### src/rtl/reset_sequencer_if.sv
// Reset sequencer bus: software request/ack plus per-domain reset outputs and status.
interface reset_sequencer_if #(
  parameter int NUM_DOMAINS = 4
);
  logic                   soft_rst_req;
  logic                   soft_rst_ack;
  logic [NUM_DOMAINS-1:0] rst_out;
  logic                   busy;
  logic                   done;

  // Sequencer side
  modport master (
    input  soft_rst_req,
    output soft_rst_ack, rst_out, busy, done
  );

  // Requester / reset consumer side
  modport slave (
    output soft_rst_req,
    input  soft_rst_ack, rst_out, busy, done
  );
endinterface

### src/rtl/reset_sequencer.sv
// Central reset controller: async assert, synchronized release, then staggered
// per-domain release with a programmable gap, plus a software reset path.
module reset_sequencer #(
  parameter int NUM_DOMAINS = 4,
  parameter int SYNC_STAGES = 2,
  parameter int HOLD_CYCLES = 4,
  parameter int STAGE_DELAY = 8
) (
  input  logic              clk,
  input  logic              rst,
  reset_sequencer_if.master bus
);
  localparam int MAXC = (HOLD_CYCLES > STAGE_DELAY) ? HOLD_CYCLES : STAGE_DELAY;
  localparam int CW   = $clog2(MAXC + 1);
  localparam int IW   = $clog2(NUM_DOMAINS + 1);

  typedef enum logic [1:0] {S_HOLD, S_RELEASE, S_RUN} state_t;

  state_t                 state, state_n;
  logic [CW-1:0]          cnt, cnt_n;
  logic [IW-1:0]          idx, idx_n, idx_inc;
  logic                   ack_q, ack_n;
  logic [SYNC_STAGES-1:0] sync_pipe;
  logic                   sync_ok;

  // Release synchronizer: clears instantly on rst, fills with ones afterwards
  always_ff @(posedge clk or posedge rst) begin
    if (rst) sync_pipe <= '0;
    else     sync_pipe <= {sync_pipe[SYNC_STAGES-2:0], 1'b1};
  end

  assign sync_ok = sync_pipe[SYNC_STAGES-1];
  assign idx_inc = idx + IW'(1);

  // Sequencer state, counters and ack pulse register
  always_ff @(posedge clk or posedge rst) begin
    if (rst) begin
      state <= S_HOLD;
      cnt   <= '0;
      idx   <= '0;
      ack_q <= 1'b0;
    end else begin
      state <= state_n;
      cnt   <= cnt_n;
      idx   <= idx_n;
      ack_q <= ack_n;
    end
  end

  // Next-state: HOLD waits for sync then counts; RELEASE frees idx..; RUN accepts soft reset
  always_comb begin
    state_n = state;
    cnt_n   = cnt;
    idx_n   = idx;
    ack_n   = 1'b0;
    case (state)
      S_HOLD: begin
        if (sync_ok) begin
          if (cnt == CW'(HOLD_CYCLES - 1)) begin
            cnt_n   = '0;
            idx_n   = '0;
            state_n = (NUM_DOMAINS == 1) ? S_RUN : S_RELEASE;
          end else begin
            cnt_n = cnt + CW'(1);
          end
        end
      end
      S_RELEASE: begin
        if (cnt == CW'(STAGE_DELAY - 1)) begin
          cnt_n = '0;
          idx_n = idx_inc;
          if (idx_inc == IW'(NUM_DOMAINS - 1)) state_n = S_RUN;
        end else begin
          cnt_n = cnt + CW'(1);
        end
      end
      S_RUN: begin
        if (bus.soft_rst_req) begin
          state_n = S_HOLD;
          cnt_n   = '0;
          idx_n   = '0;
          ack_n   = 1'b1;
        end
      end
      default: state_n = S_HOLD;
    endcase
  end

  // Domain g is held in HOLD, and in RELEASE until idx has reached it
  for (genvar g = 0; g < NUM_DOMAINS; g++) begin : g_dom
    assign bus.rst_out[g] = (state == S_HOLD) ||
                            ((state == S_RELEASE) && (IW'(g) > idx));
  end

  assign bus.busy         = |bus.rst_out;
  assign bus.done         = (state == S_RUN);
  assign bus.soft_rst_ack = ack_q;
endmodule

### src/flat_wrapper.sv
// flat-port wrapper written by rule: the top's interface ports become plain ports
module reset_sequencer_flat 
#(
  parameter int NUM_DOMAINS = 4,
  parameter int SYNC_STAGES = 2,
  parameter int HOLD_CYCLES = 4,
  parameter int STAGE_DELAY = 8
)
  (clk, rst, bus_soft_rst_req, bus_soft_rst_ack, bus_rst_out, bus_busy, bus_done);
  reset_sequencer_if #(.NUM_DOMAINS(NUM_DOMAINS)) bus_i ();
  input  logic clk;
  input  logic rst;
  input wire logic [$bits(bus_i.soft_rst_req)-1:0] bus_soft_rst_req;
  output wire logic [$bits(bus_i.soft_rst_ack)-1:0] bus_soft_rst_ack;
  output wire logic [$bits(bus_i.rst_out)-1:0] bus_rst_out;
  output wire logic [$bits(bus_i.busy)-1:0] bus_busy;
  output wire logic [$bits(bus_i.done)-1:0] bus_done;
  assign bus_i.soft_rst_req = bus_soft_rst_req;
  assign bus_soft_rst_ack = bus_i.soft_rst_ack;
  assign bus_rst_out = bus_i.rst_out;
  assign bus_busy = bus_i.busy;
  assign bus_done = bus_i.done;
  reset_sequencer #(.NUM_DOMAINS(NUM_DOMAINS), .SYNC_STAGES(SYNC_STAGES), .HOLD_CYCLES(HOLD_CYCLES), .STAGE_DELAY(STAGE_DELAY)) u_core (.clk(clk), .rst(rst), .bus(bus_i));
endmodule
### config.mk
export PLATFORM = ihp-sg13g2
export DESIGN_NAME = reset_sequencer_flat
export DESIGN_NICKNAME = d
export VERILOG_FILES = /design/src/rtl/reset_sequencer_if.sv /design/src/rtl/reset_sequencer.sv /design/src/flat_wrapper.sv
export SDC_FILE = /design/constraint.sdc
export NUM_CORES = 1
export LEC_CHECK = 0
export BUFFER_PORTS_ARGS = -buffer_cell sg13g2_buf_2
export CAP_MARGIN = 10
export CORE_MARGIN = 20
export CORE_UTILIZATION = 30
export DETAILED_ROUTE_END_ITERATION = 12
export HOLD_SLACK_MARGIN = 0.1
export MAX_ROUTING_LAYER = Metal4
export SLEW_MARGIN = 20
export SYNTH_ARGS = -nofsm -noshare
export SYNTH_HDL_FRONTEND = slang
export SYNTH_SLANG_ARGS = --single-unit
### constraint.sdc
create_clock -name clk -period 1 [get_ports clk]
set_input_delay 0.05 -clock clk [delete_from_list [all_inputs] [get_ports clk]]
set_output_delay 0.05 -clock clk [all_outputs]
set_load 0.01 [all_outputs]
==> results of run 1 <==
[worst min-delay path, cell delays in order]
cell	delay [ps]
buf_2	60
inv_1	40
a22oi_1	80
inv_1	40
[state kept, by name, summed over array words and instances (netlist names)]
register / count
u_core.bus.soft_rst_ack: 1
u_core.cnt: 4
u_core.idx: 3
u_core.state: 2
u_core.sync_pipe: 2
[final cells by class]
cell class / instances / area [µm²] / area share, %
Inverter: 8 / 43.5 / 3.04
Timing Repair Buffer: 25 / 223 / 15.6
Multi-Input combinational cell: 56 / 544 / 38.0
Clock buffer: 3 / 27.2 / 1.90
Sequential cell: 12 / 588 / 41.0
Tie cell: 1 / 7.26 / 0.506
[layout by cell type (no fill, tap or decap), types with 2 or more instances in the layout]
| cell type | n |
|---|---|
| inv_1 | 8 |
| nor4_1 | 3 |
| o21ai_1 | 7 |
| buf_1 | 13 |
| nand2_1 | 5 |
| a21o_1 | 2 |
| buf_2 | 13 |
| nand3b_1 | 4 |
| nor2_1 | 6 |
| or2_1 | 2 |
| dfrbpq_1 | 12 |
| nand2b_1 | 3 |
| a21oi_1 | 8 |
| a22oi_1 | 2 |
| nor2b_1 | 4 |
| nor3_1 | 4 |
[worst max path at each step]
stage	endpoint	from	cells past startpoint	slack, ps
2_1_floorplan	u_core.idx[2]	u_core.cnt[0]	4	190
3_3_place_gp	u_core.cnt[3]	u_core.state[0]	5	70
3_5_place_dp	u_core.cnt[3]	u_core.state[0]	5	80
4_1_cts	u_core.cnt[3]	u_core.state[0]	5	50
5_1_grt	u_core.cnt[2]	u_core.state[0]	5	-8
6_report	u_core.idx[2]	u_core.state[0]	4	80
[stage by stage]
| step | setup TNS, ps | power (mW) | hold slack [ps] | std cells |
|---|---|---|---|---|
| floorplan | 0 | 1.07 | 184 | 83 |
| global placement | 0 | 1.15 | 186 | 96 |
| detailed placement | 0 | 1.16 | 188 | 96 |
| CTS | 0 | 1.30 | 138 | 99 |
| global route | -7.50 | 1.38 | 153 | 105 |
| finish | 0 | 1.31 | 145 | 105 |
[per-layer routing]
metal,part of all wire [%],up-vias
Metal5,0,-
Metal4,2.3,0
Metal3,40,10
Metal2,57,276
Metal1,-,335
[power groups by stage]
stage | Sequential (mW) | Combinational, mW | Clock (mW)
2_1_floorplan | 0.841 | 0.230 | 0
4_1_cts | 0.835 | 0.312 | 0.152
3_5_place_dp | 0.846 | 0.311 | 0
5_1_grt | 0.844 | 0.372 | 0.168
3_3_place_gp | 0.845 | 0.304 | 0
6_report | 0.837 | 0.321 | 0.149
[cells by family (layout without fill, tap and decap cells)]
| group | count (synthesis) | after routing | share of synthesized area, % |
|---|---|---|---|
| other | 1 | 1 | 0.587 |
| xor gates and xnor gates | 1 | 1 | 1.17 |
| AOI/OAI and AO/OA | 20 | 20 | 16.0 |
| and+or+nand+nor | 34 | 34 | 25.4 |
| muxes | 1 | 1 | 1.47 |
| buffers and inverters | 14 | 36 | 7.92 |
| DFF | 12 | 12 | 47.5 |
[repair_timing]
| item | CTS | global route |
|---|---|---|
| endpoints found under the hold margin | 0 | 0 |
| setup endpoints to repair | 0 | 2 |
| setup buffers | 0 | 7 |
==> impl_metrics.py, run 1 <==
metrics = {
    "run_status": {
        "status": "finished, final reports clean",
    },
    "route": {
        "dr_total_vias": 621,
        "metal4_length_um": 50,
        "antenna_left": 0,
        "wire_per_inst_um": 20.6,
        "drc": 0,
        "viasPerCell": 5.91,
        "first_pass_iters": 4,
        "routed_wl_um": 2170,
        "dr_wl_metal3_um": 874,
        "drt_iter0_drc": 39,
        "wl_metal2_um": 1240,
    },
    "setup_path": {
        "crit_buf_inv": 1,
        "critPathSlowestCell": "dfrbpq_1",
        "cp.required_ps": 1060,
        "worstReg2RegStart": "u_core.state[0]",
        "critical_path.cell_chain": "buf_1 > nor2b_1 > and4_1 > a21o_1",
        "crit_fanout": 7,
        "cpLargestDelayFamily": "simple AND/OR/NAND/NOR gates",
        "rr_worst_depth": 4,
        "worstSetupPathType": "flip-flop to flip-flop",
        "critPathMaxStageDelay_ps": 260,
        "ff2ff_setup_slack_ps": 80,
        "end_kind": "flip-flop",
        "arrival_ps": 970,
        "r2r_end": "u_core.idx[2]",
        "start_kind": "flip-flop",
    },
    "pwr": {
        "p_sw_share_pct": 25.6,
        "power_density_nw_per_um2": 912,
        "peakVddDrop_v": 0.00763,
        "p_switching_mw": 0.334,
        "leakage_nw": 156,
        "p_comb_share_pct": 24.6,
        "internal_power_mw": 0.972,
        "clockPowerShare_pct": 11.4,
        "pwr-share-seq_pct": 64.0,
    },
    "grt": {
        "grt_antenna_before_repair": 0,
        "grt_pass1_vias": 593,
        "grt_pass1_wl_um": 3480,
        "gr-usage-metal4_pct": 0,
        "grt_max_degree": 9,
        "grtUsagemetal3_pct": 4.37,
        "grt.metal2_usage_pct": 7.79,
        "top_usage_layer": "Metal2",
        "grt_usage_pct": 4.09,
        "overflow": 0,
    },
    "synth": {
        "ys.warnings.count": 1,
        "synth_cell_types": 24,
        "synth_area_leaders": "dfrbpq_1 48%, a21oi_1 5.9%, o21ai_1 5.1%, nand3b_1 4.1%, inv_1 3.5%",
        "yosys.area.top_type_share_pct": 47.5,
        "synthesis.nets": 86,
        "avgSynthCellArea_um2": 14.9,
        "ys_top_cells_by_count": "12 x dfrbpq_1, 8 x a21oi_1, 8 x inv_1, 7 x o21ai_1, 6 x nor2_1",
        "syn_inst": 83,
        "post-synth-top-count-cell": "dfrbpq_1",
        "ys_ff_latch": 12,
        "synth_top_cell_by_area": "dfrbpq_1",
        "synthesis.area_um2": 1240,
        "synth_flop_cell": "dfrbpq_1",
        "ys_seq_area_share_pct": 47.5,
    },
    "place": {
        "place_congestion": 0.574,
        "dp_slack_ps": 77.9,
        "numPortBuffers": 9,
        "dpl.hpwl_um": 1690,
        "place_area_um2": 1360,
    },
    "timing": {
        "min_period_ps": 917,
        "relSlewSlack_pct": 91.8,
        "max_freq_mhz": 1090,
        "period_share_pct": 91.7,
        "drv_fanout": 0,
        "final_max_slew_viol_count": 0,
        "tightest_slew_ps": 206,
        "hold_viol": 0,
        "skew_ps": 7.29,
        "setup_ws_ps": 82.6,
        "setup_viol": 0,
    },
    "die": {
        "coreArea_um2": 3860,
        "row_count": 16,
        "die-height_um": 104,
        "dieArea_um2": 10900,
        "start_util_pct": 32.0,
        "die_width_um": 104,
        "ios": 10,
        "tapCellCount": 0,
    },
    "min_path": {
        "min_from": "bus_soft_rst_req",
        "worstHoldPathCells": 4,
        "hp-class": "input pin to flip-flop",
        "hold_path_end": "u_core.state[1]",
    },
    "run": {
        "cap_violations": 0,
    },
    "final_layout": {
        "drive_gt1_share_pct": 14.3,
        "area_growth_pct": 15.8,
        "post-route-util_pct": 37.1,
        "nets": 110,
        "antennaDiodeCount": 0,
        "fin_area_um2": 1430,
        "fill_cells": 256,
    },
    "clocking": {
        "cts_tree": "done",
        "clock_latency_ps": 160,
        "cts.repair.resized": 0,
        "cts_buffer_depth": 2,
        "numClockSinks": 12,
        "clockRootBuffer": "buf_2",
        "clkTransAtPathRegs_ps": 70,
        "cts_hold_buf": 0,
        "h-tree-depth": 1,
        "cts_buffers": 3,
    },
}
Power figures use the tool's default switching activity.
==> run 2, diff against run 1 <==
--- a/config.mk
+++ b/config.mk
@@ -7,9 +7,9 @@
 export LEC_CHECK = 0
 export BUFFER_PORTS_ARGS = -buffer_cell sg13g2_buf_2
 export CAP_MARGIN = 10
-export CORE_MARGIN = 20
-export CORE_UTILIZATION = 30
+export CORE_AREA = 20 20 83 86
 export DETAILED_ROUTE_END_ITERATION = 12
+export DIE_AREA = 0 0 103 106
 export HOLD_SLACK_MARGIN = 0.1
 export MAX_ROUTING_LAYER = Metal4
 export SLEW_MARGIN = 20
==> impl_metrics.py, run 2 (synthesized netlist as in run 1, its figures left out) <==
metrics = {
    "die": {
        "dieArea_um2": 10900,
        "row_count": 16,
        "die_width_um": 103,
        "coreArea_um2": 3770,
        "die-height_um": 106,
        "start_util_pct": 32.8,
        "tapCellCount": 0,
        "ios": 10,
    },
    "timing": {
        "period_share_pct": 89.6,
        "skew_ps": 0.708,
        "hold_viol": 0,
        "final_max_slew_viol_count": 0,
        "relSlewSlack_pct": 92.4,
        "tns_ps": 0,
        "drv_fanout": 0,
        "min_period_ps": 896,
        "setup_viol": 0,
        "rsz0062_at_grt": "no",
        "max_freq_mhz": 1120,
        "tightest_slew_ps": 189,
    },
    "route": {
        "viasPerCell": 5.96,
        "wire_per_inst_um": 20.5,
        "drc": 0,
        "wl_metal2_um": 1250,
        "routed_wl_um": 2070,
        "dr_total_vias": 602,
        "drt_iter0_drc": 54,
        "first_pass_iters": 4,
        "dr_wl_metal3_um": 817,
        "antenna_left": 0,
        "metal4_length_um": 3,
    },
    "final_layout": {
        "layout_commonest_cell": "buf_2",
        "largest_reg_flops": 4,
        "antennaDiodeCount": 0,
        "ff_latch_area_um2": 590,
        "reg.largest.list": "u_core.cnt: 4 flops, u_core.idx: 3 flops",
        "post-route-util_pct": 36.6,
        "top_register": "u_core.cnt",
        "fill_cells": 261,
        "layout_common_cells": "13 x buf_2, 11 x buf_1, 11 x dfrbpq_1",
        "drive_gt1_share_pct": 13.9,
        "area_growth_pct": 11.7,
        "nets": 106,
        "multi_input_area_um2": 544,
    },
    "min_path": {
        "hp-class": "input pin to flip-flop",
    },
    "setup_path": {
        "arrival_ps": 960,
        "crit_fanout": 8,
        "worstSetupPathType": "flip-flop to flip-flop",
        "start_kind": "flip-flop",
        "cp.required_ps": 1060,
        "end_kind": "flip-flop",
    },
    "pwr": {
        "clockPowerShare_pct": 11.7,
        "p_sw_share_pct": 25.2,
        "p_comb_share_pct": 23.2,
        "pwr-share-seq_pct": 65.1,
        "p_switching_mw": 0.328,
        "leakage_nw": 152,
        "power_density_nw_per_um2": 940,
        "internal_power_mw": 0.971,
        "peakVddDrop_v": 0.00478,
    },
    "clocking": {
        "h-tree-depth": 1,
        "clkTransAtPathRegs_ps": 60,
        "clockRootBuffer": "buf_2",
        "cts_buffer_depth": 2,
        "cts_tree": "done",
        "numClockSinks": 12,
        "clock_latency_ps": 170,
        "cts_buffers": 3,
        "cts_setup_buffers": 0,
    },
    "run": {
        "cap_violations": 0,
    },
    "place": {
        "dpl.hpwl_um": 1690,
        "numPortBuffers": 9,
        "place_congestion": 0.580,
    },
    "run_status": {
        "status": "finished, final reports clean",
    },
    "grt": {
        "grt_pass1_vias": 591,
        "grt_antenna_before_repair": 0,
        "grt_pass1_wl_um": 3410,
        "grt_usage_pct": 3.99,
        "overflow": 0,
        "grt_max_degree": 9,
    },
}
## run 2: final cells by class
class	count	area share [%]
inverters	8	3.15
repair buffers	21	12.3
tie cells	1	0.525
flip-flops and latches	12	42.7
clock buffers	3	1.97
multi-input cells	56	39.4
## run 2: power groups by stage
| stage | Combinational, mW | Sequential [mW] | Clock (mW) |
|---|---|---|---|
| final | 0.302 | 0.846 | 0.152 |
| after global routing | 0.346 | 0.854 | 0.177 |
| after CTS | 0.302 | 0.843 | 0.159 |
| after detailed placement | 0.301 | 0.854 | 0 |
| after global placement | 0.296 | 0.853 | 0 |
| after floorplan | 0.230 | 0.841 | 0 |
## run 2: stage by stage
step	instance area [µm²]	cells	worst slack, ps	hold slack (ps)	power [mW]
floorplan	1240	83	192	184	1.07
global placement	1350	98	77.7	188	1.15
detailed placement	1350	98	84.3	189	1.16
CTS	1380	101	66.6	113	1.30
global route	1380	101	1.10	148	1.38
finish	1380	101	104	125	1.30
## run 2: worst paths after layout
| check | from | end | slack [ps] | cells past startpoint |
|---|---|---|---|---|
| max in group asynchronous | rst | u_core.idx[2] | 630 | 3 |
| setup / recovery | u_core.state[0] | u_core.idx[1] | 100 | 5 |
| hold reg to reg | u_core.sync_pipe[0] | u_core.sync_pipe[1] | 200 | 0 |
| setup reg to reg | u_core.state[0] | u_core.idx[1] | 100 | 5 |
| min in group asynchronous | rst | u_core.state[0] | 160 | 2 |
| hold / removal | bus_soft_rst_req | u_core.state[1] | 130 | 4 |
## run 2: what timing repair did
item / CTS / global route
setup endpoints to repair: 0 / 1
hold buffers: 0 / 0
hold endpoints to repair: 0 / 0
resized for setup: 0 / 1
## run 2: metal layers
metal | vias up | GRT usage, % | share of wire [%]
Metal1 | 327 | - | -
Metal2 | 273 | 7.86 | 60
Metal3 | 2 | 4.08 | 40
Metal4 | 0 | 0 | 0.15
Metal5 | - | - | 0
## run 2: worst max-delay path, cell delays in order (launching register included)
cell      delay, ps
dfrbpq_2        230
buf_1           130
nand2b_1        120
a21oi_1         100
a21oi_1          90
mux2_1          120
==> run 3, diff against run 2 <==
==> constraint.sdc (replaced) <==
create_clock -name clk -period 0.9 [get_ports clk]
set_input_delay 0.045 -clock clk [delete_from_list [all_inputs] [get_ports clk]]
set_output_delay 0.045 -clock clk [all_outputs]
set_load 0.01 [all_outputs]
==> impl_metrics.py, run 3 (synthesized netlist as in run 1, its figures left out) <==
metrics = {
    "grt": {
        "grtUsagemetal3_pct": 4.41,
        "top_usage_layer": "Metal2",
        "overflow": 0,
        "gr-usage-metal4_pct": 0,
        "grt_usage_pct": 4.22,
        "grt.metal2_usage_pct": 8.18,
        "grt_max_degree": 9,
        "grt_pass1_vias": 649,
        "grt_pass1_wl_um": 3660,
        "grt_antenna_before_repair": 0,
    },
    "setup_path": {
        "cpLargestDelayFamily": "simple AND/OR/NAND/NOR gates",
        "end_kind": "flip-flop",
        "arrival_ps": 900,
        "start_kind": "flip-flop",
        "critical_path.cell_chain": "buf_1 > nand2_1 > nor3_1 > a22oi_1 > o21ai_1",
        "crit_buf_inv": 1,
        "critPathSlowestCell": "dfrbpq_2",
        "crit_fanout": 3,
        "cp.required_ps": 930,
        "critPathMaxStageDelay_ps": 200,
        "worstSetupPathType": "flip-flop to flip-flop",
    },
    "clocking": {
        "clkTransAtPathRegs_ps": 60,
        "h-tree-depth": 1,
        "cts_buffers": 3,
        "cts_hold_buf": 0,
        "clock_latency_ps": 160,
        "cts_buffer_depth": 2,
        "numClockSinks": 12,
        "clockRootBuffer": "buf_2",
        "cts_tree": "done",
    },
    "final_layout": {
        "layout_common_cells": "15 x buf_2, 13 x buf_1, 8 x a21oi_1, 8 x inv_1, 8 x dfrbpq_2",
        "nets": 112,
        "layout_commonest_cell": "buf_2",
        "drive_gt1_share_pct": 25.2,
        "post-route-util_pct": 38.9,
        "area_growth_pct": 18.6,
        "top_register": "u_core.cnt",
        "fin_cells": 107,
        "antennaDiodeCount": 0,
        "largest_reg_flops": 4,
        "fill_cells": 259,
        "reg.largest.list": "u_core.cnt: 4 flops, u_core.idx: 3 flops",
    },
    "die": {
        "die-height_um": 106,
        "start_util_pct": 32.8,
        "die_width_um": 103,
        "row_count": 16,
        "ios": 10,
        "dieArea_um2": 10900,
        "coreArea_um2": 3770,
        "tapCellCount": 0,
    },
    "timing": {
        "rsz0062_at_grt": "yes",
        "hold_viol": 0,
        "period_share_pct": 96.5,
        "setup_viol": 0,
        "tightest_slew_ps": 175,
        "final_max_slew_viol_count": 0,
        "min_period_ps": 868,
        "tns_ps": 0,
        "drv_fanout": 0,
        "skew_ps": 2.68,
        "relSlewSlack_pct": 93.0,
        "max_freq_mhz": 1150,
    },
    "place": {
        "dpl.hpwl_um": 1720,
        "numPortBuffers": 9,
        "place_congestion": 0.579,
        "dpl.cell_count": 98,
    },
    "route": {
        "first_pass_iters": 4,
        "antenna_left": 0,
        "viasPerCell": 6.13,
        "drt_iter0_drc": 26,
        "routed_wl_um": 2280,
        "dr_wl_metal3_um": 872,
        "drc": 0,
        "dr_total_vias": 656,
        "metal4_length_um": 137,
        "wl_metal2_um": 1270,
        "wire_per_inst_um": 21.3,
    },
    "run_status": {
        "status": "finished, final reports clean",
    },
    "run": {
        "cap_violations": 0,
    },
    "min_path": {
        "hp-class": "input pin to flip-flop",
    },
    "pwr": {
        "leakage_nw": 147,
        "total_power_mw": 1.53,
        "power_density_nw_per_um2": 1040,
        "peakVddDrop_v": 0.00640,
    },
}
[run 3: what timing repair did]
item                                    in CTS  in global routing
setup buffers                                3                  3
endpoints found under the setup margin       5                 10
resized for setup                            1                  9
pin swaps                                    0                  3
[run 3: final timing paths]
check | startpoint | to | slack [ps] | depth (start not counted)
worst min-delay path | bus_soft_rst_req | u_core.state[1] | 110 | 4
max in group asynchronous | rst | u_core.bus.soft_rst_ack | 520 | 3
min in group asynchronous | rst | u_core.state[0] | 170 | 2
worst max-delay path | u_core.cnt[1] | u_core.cnt[3] | 30 | 5
worst min register to register | u_core.sync_pipe[0] | u_core.sync_pipe[1] | 210 | 0
worst max register to register | u_core.cnt[1] | u_core.cnt[3] | 30 | 5
[run 3: layer usage]
| metal | part of all wire [%] | up-vias |
|---|---|---|
| Metal4 | 6.0 | 0 |
| Metal2 | 56 | 294 |
| Metal3 | 38 | 26 |
| Metal5 | 0 | - |
| Metal1 | - | 336 |
[run 3: report_power, final]
group	switching [mW]	internal, mW
logic	0.225	0.186
clock network	0.0940	0.0665
registers	0.0762	0.883
[run 3: area by class of cell]
cell class	instances	area [µm²]	area share, %
clock buffer	3	27.2	1.85
tie	1	7.26	0.494
multi-input combinational	56	555	37.8
inverter	8	43.5	2.97
timing repair buffer	27	232	15.8
sequential	12	602	41.0
[run 3: per-stage QoR]
step / setup slack, ps / instance area, µm² / hold slack, ps
finish: 31.9 / 1470 / 112
global route: -50.3 / 1470 / 137
CTS: 16.9 / 1420 / 109
detailed placement: -23.5 / 1360 / 196
global placement: -29.5 / 1360 / 190
floorplan: 91.5 / 1240 / 184
[run 3: worst min-delay path, stage by stage]
cell	delay, ps
buf_2	60
inv_1	40
a22oi_1	70
inv_1	40
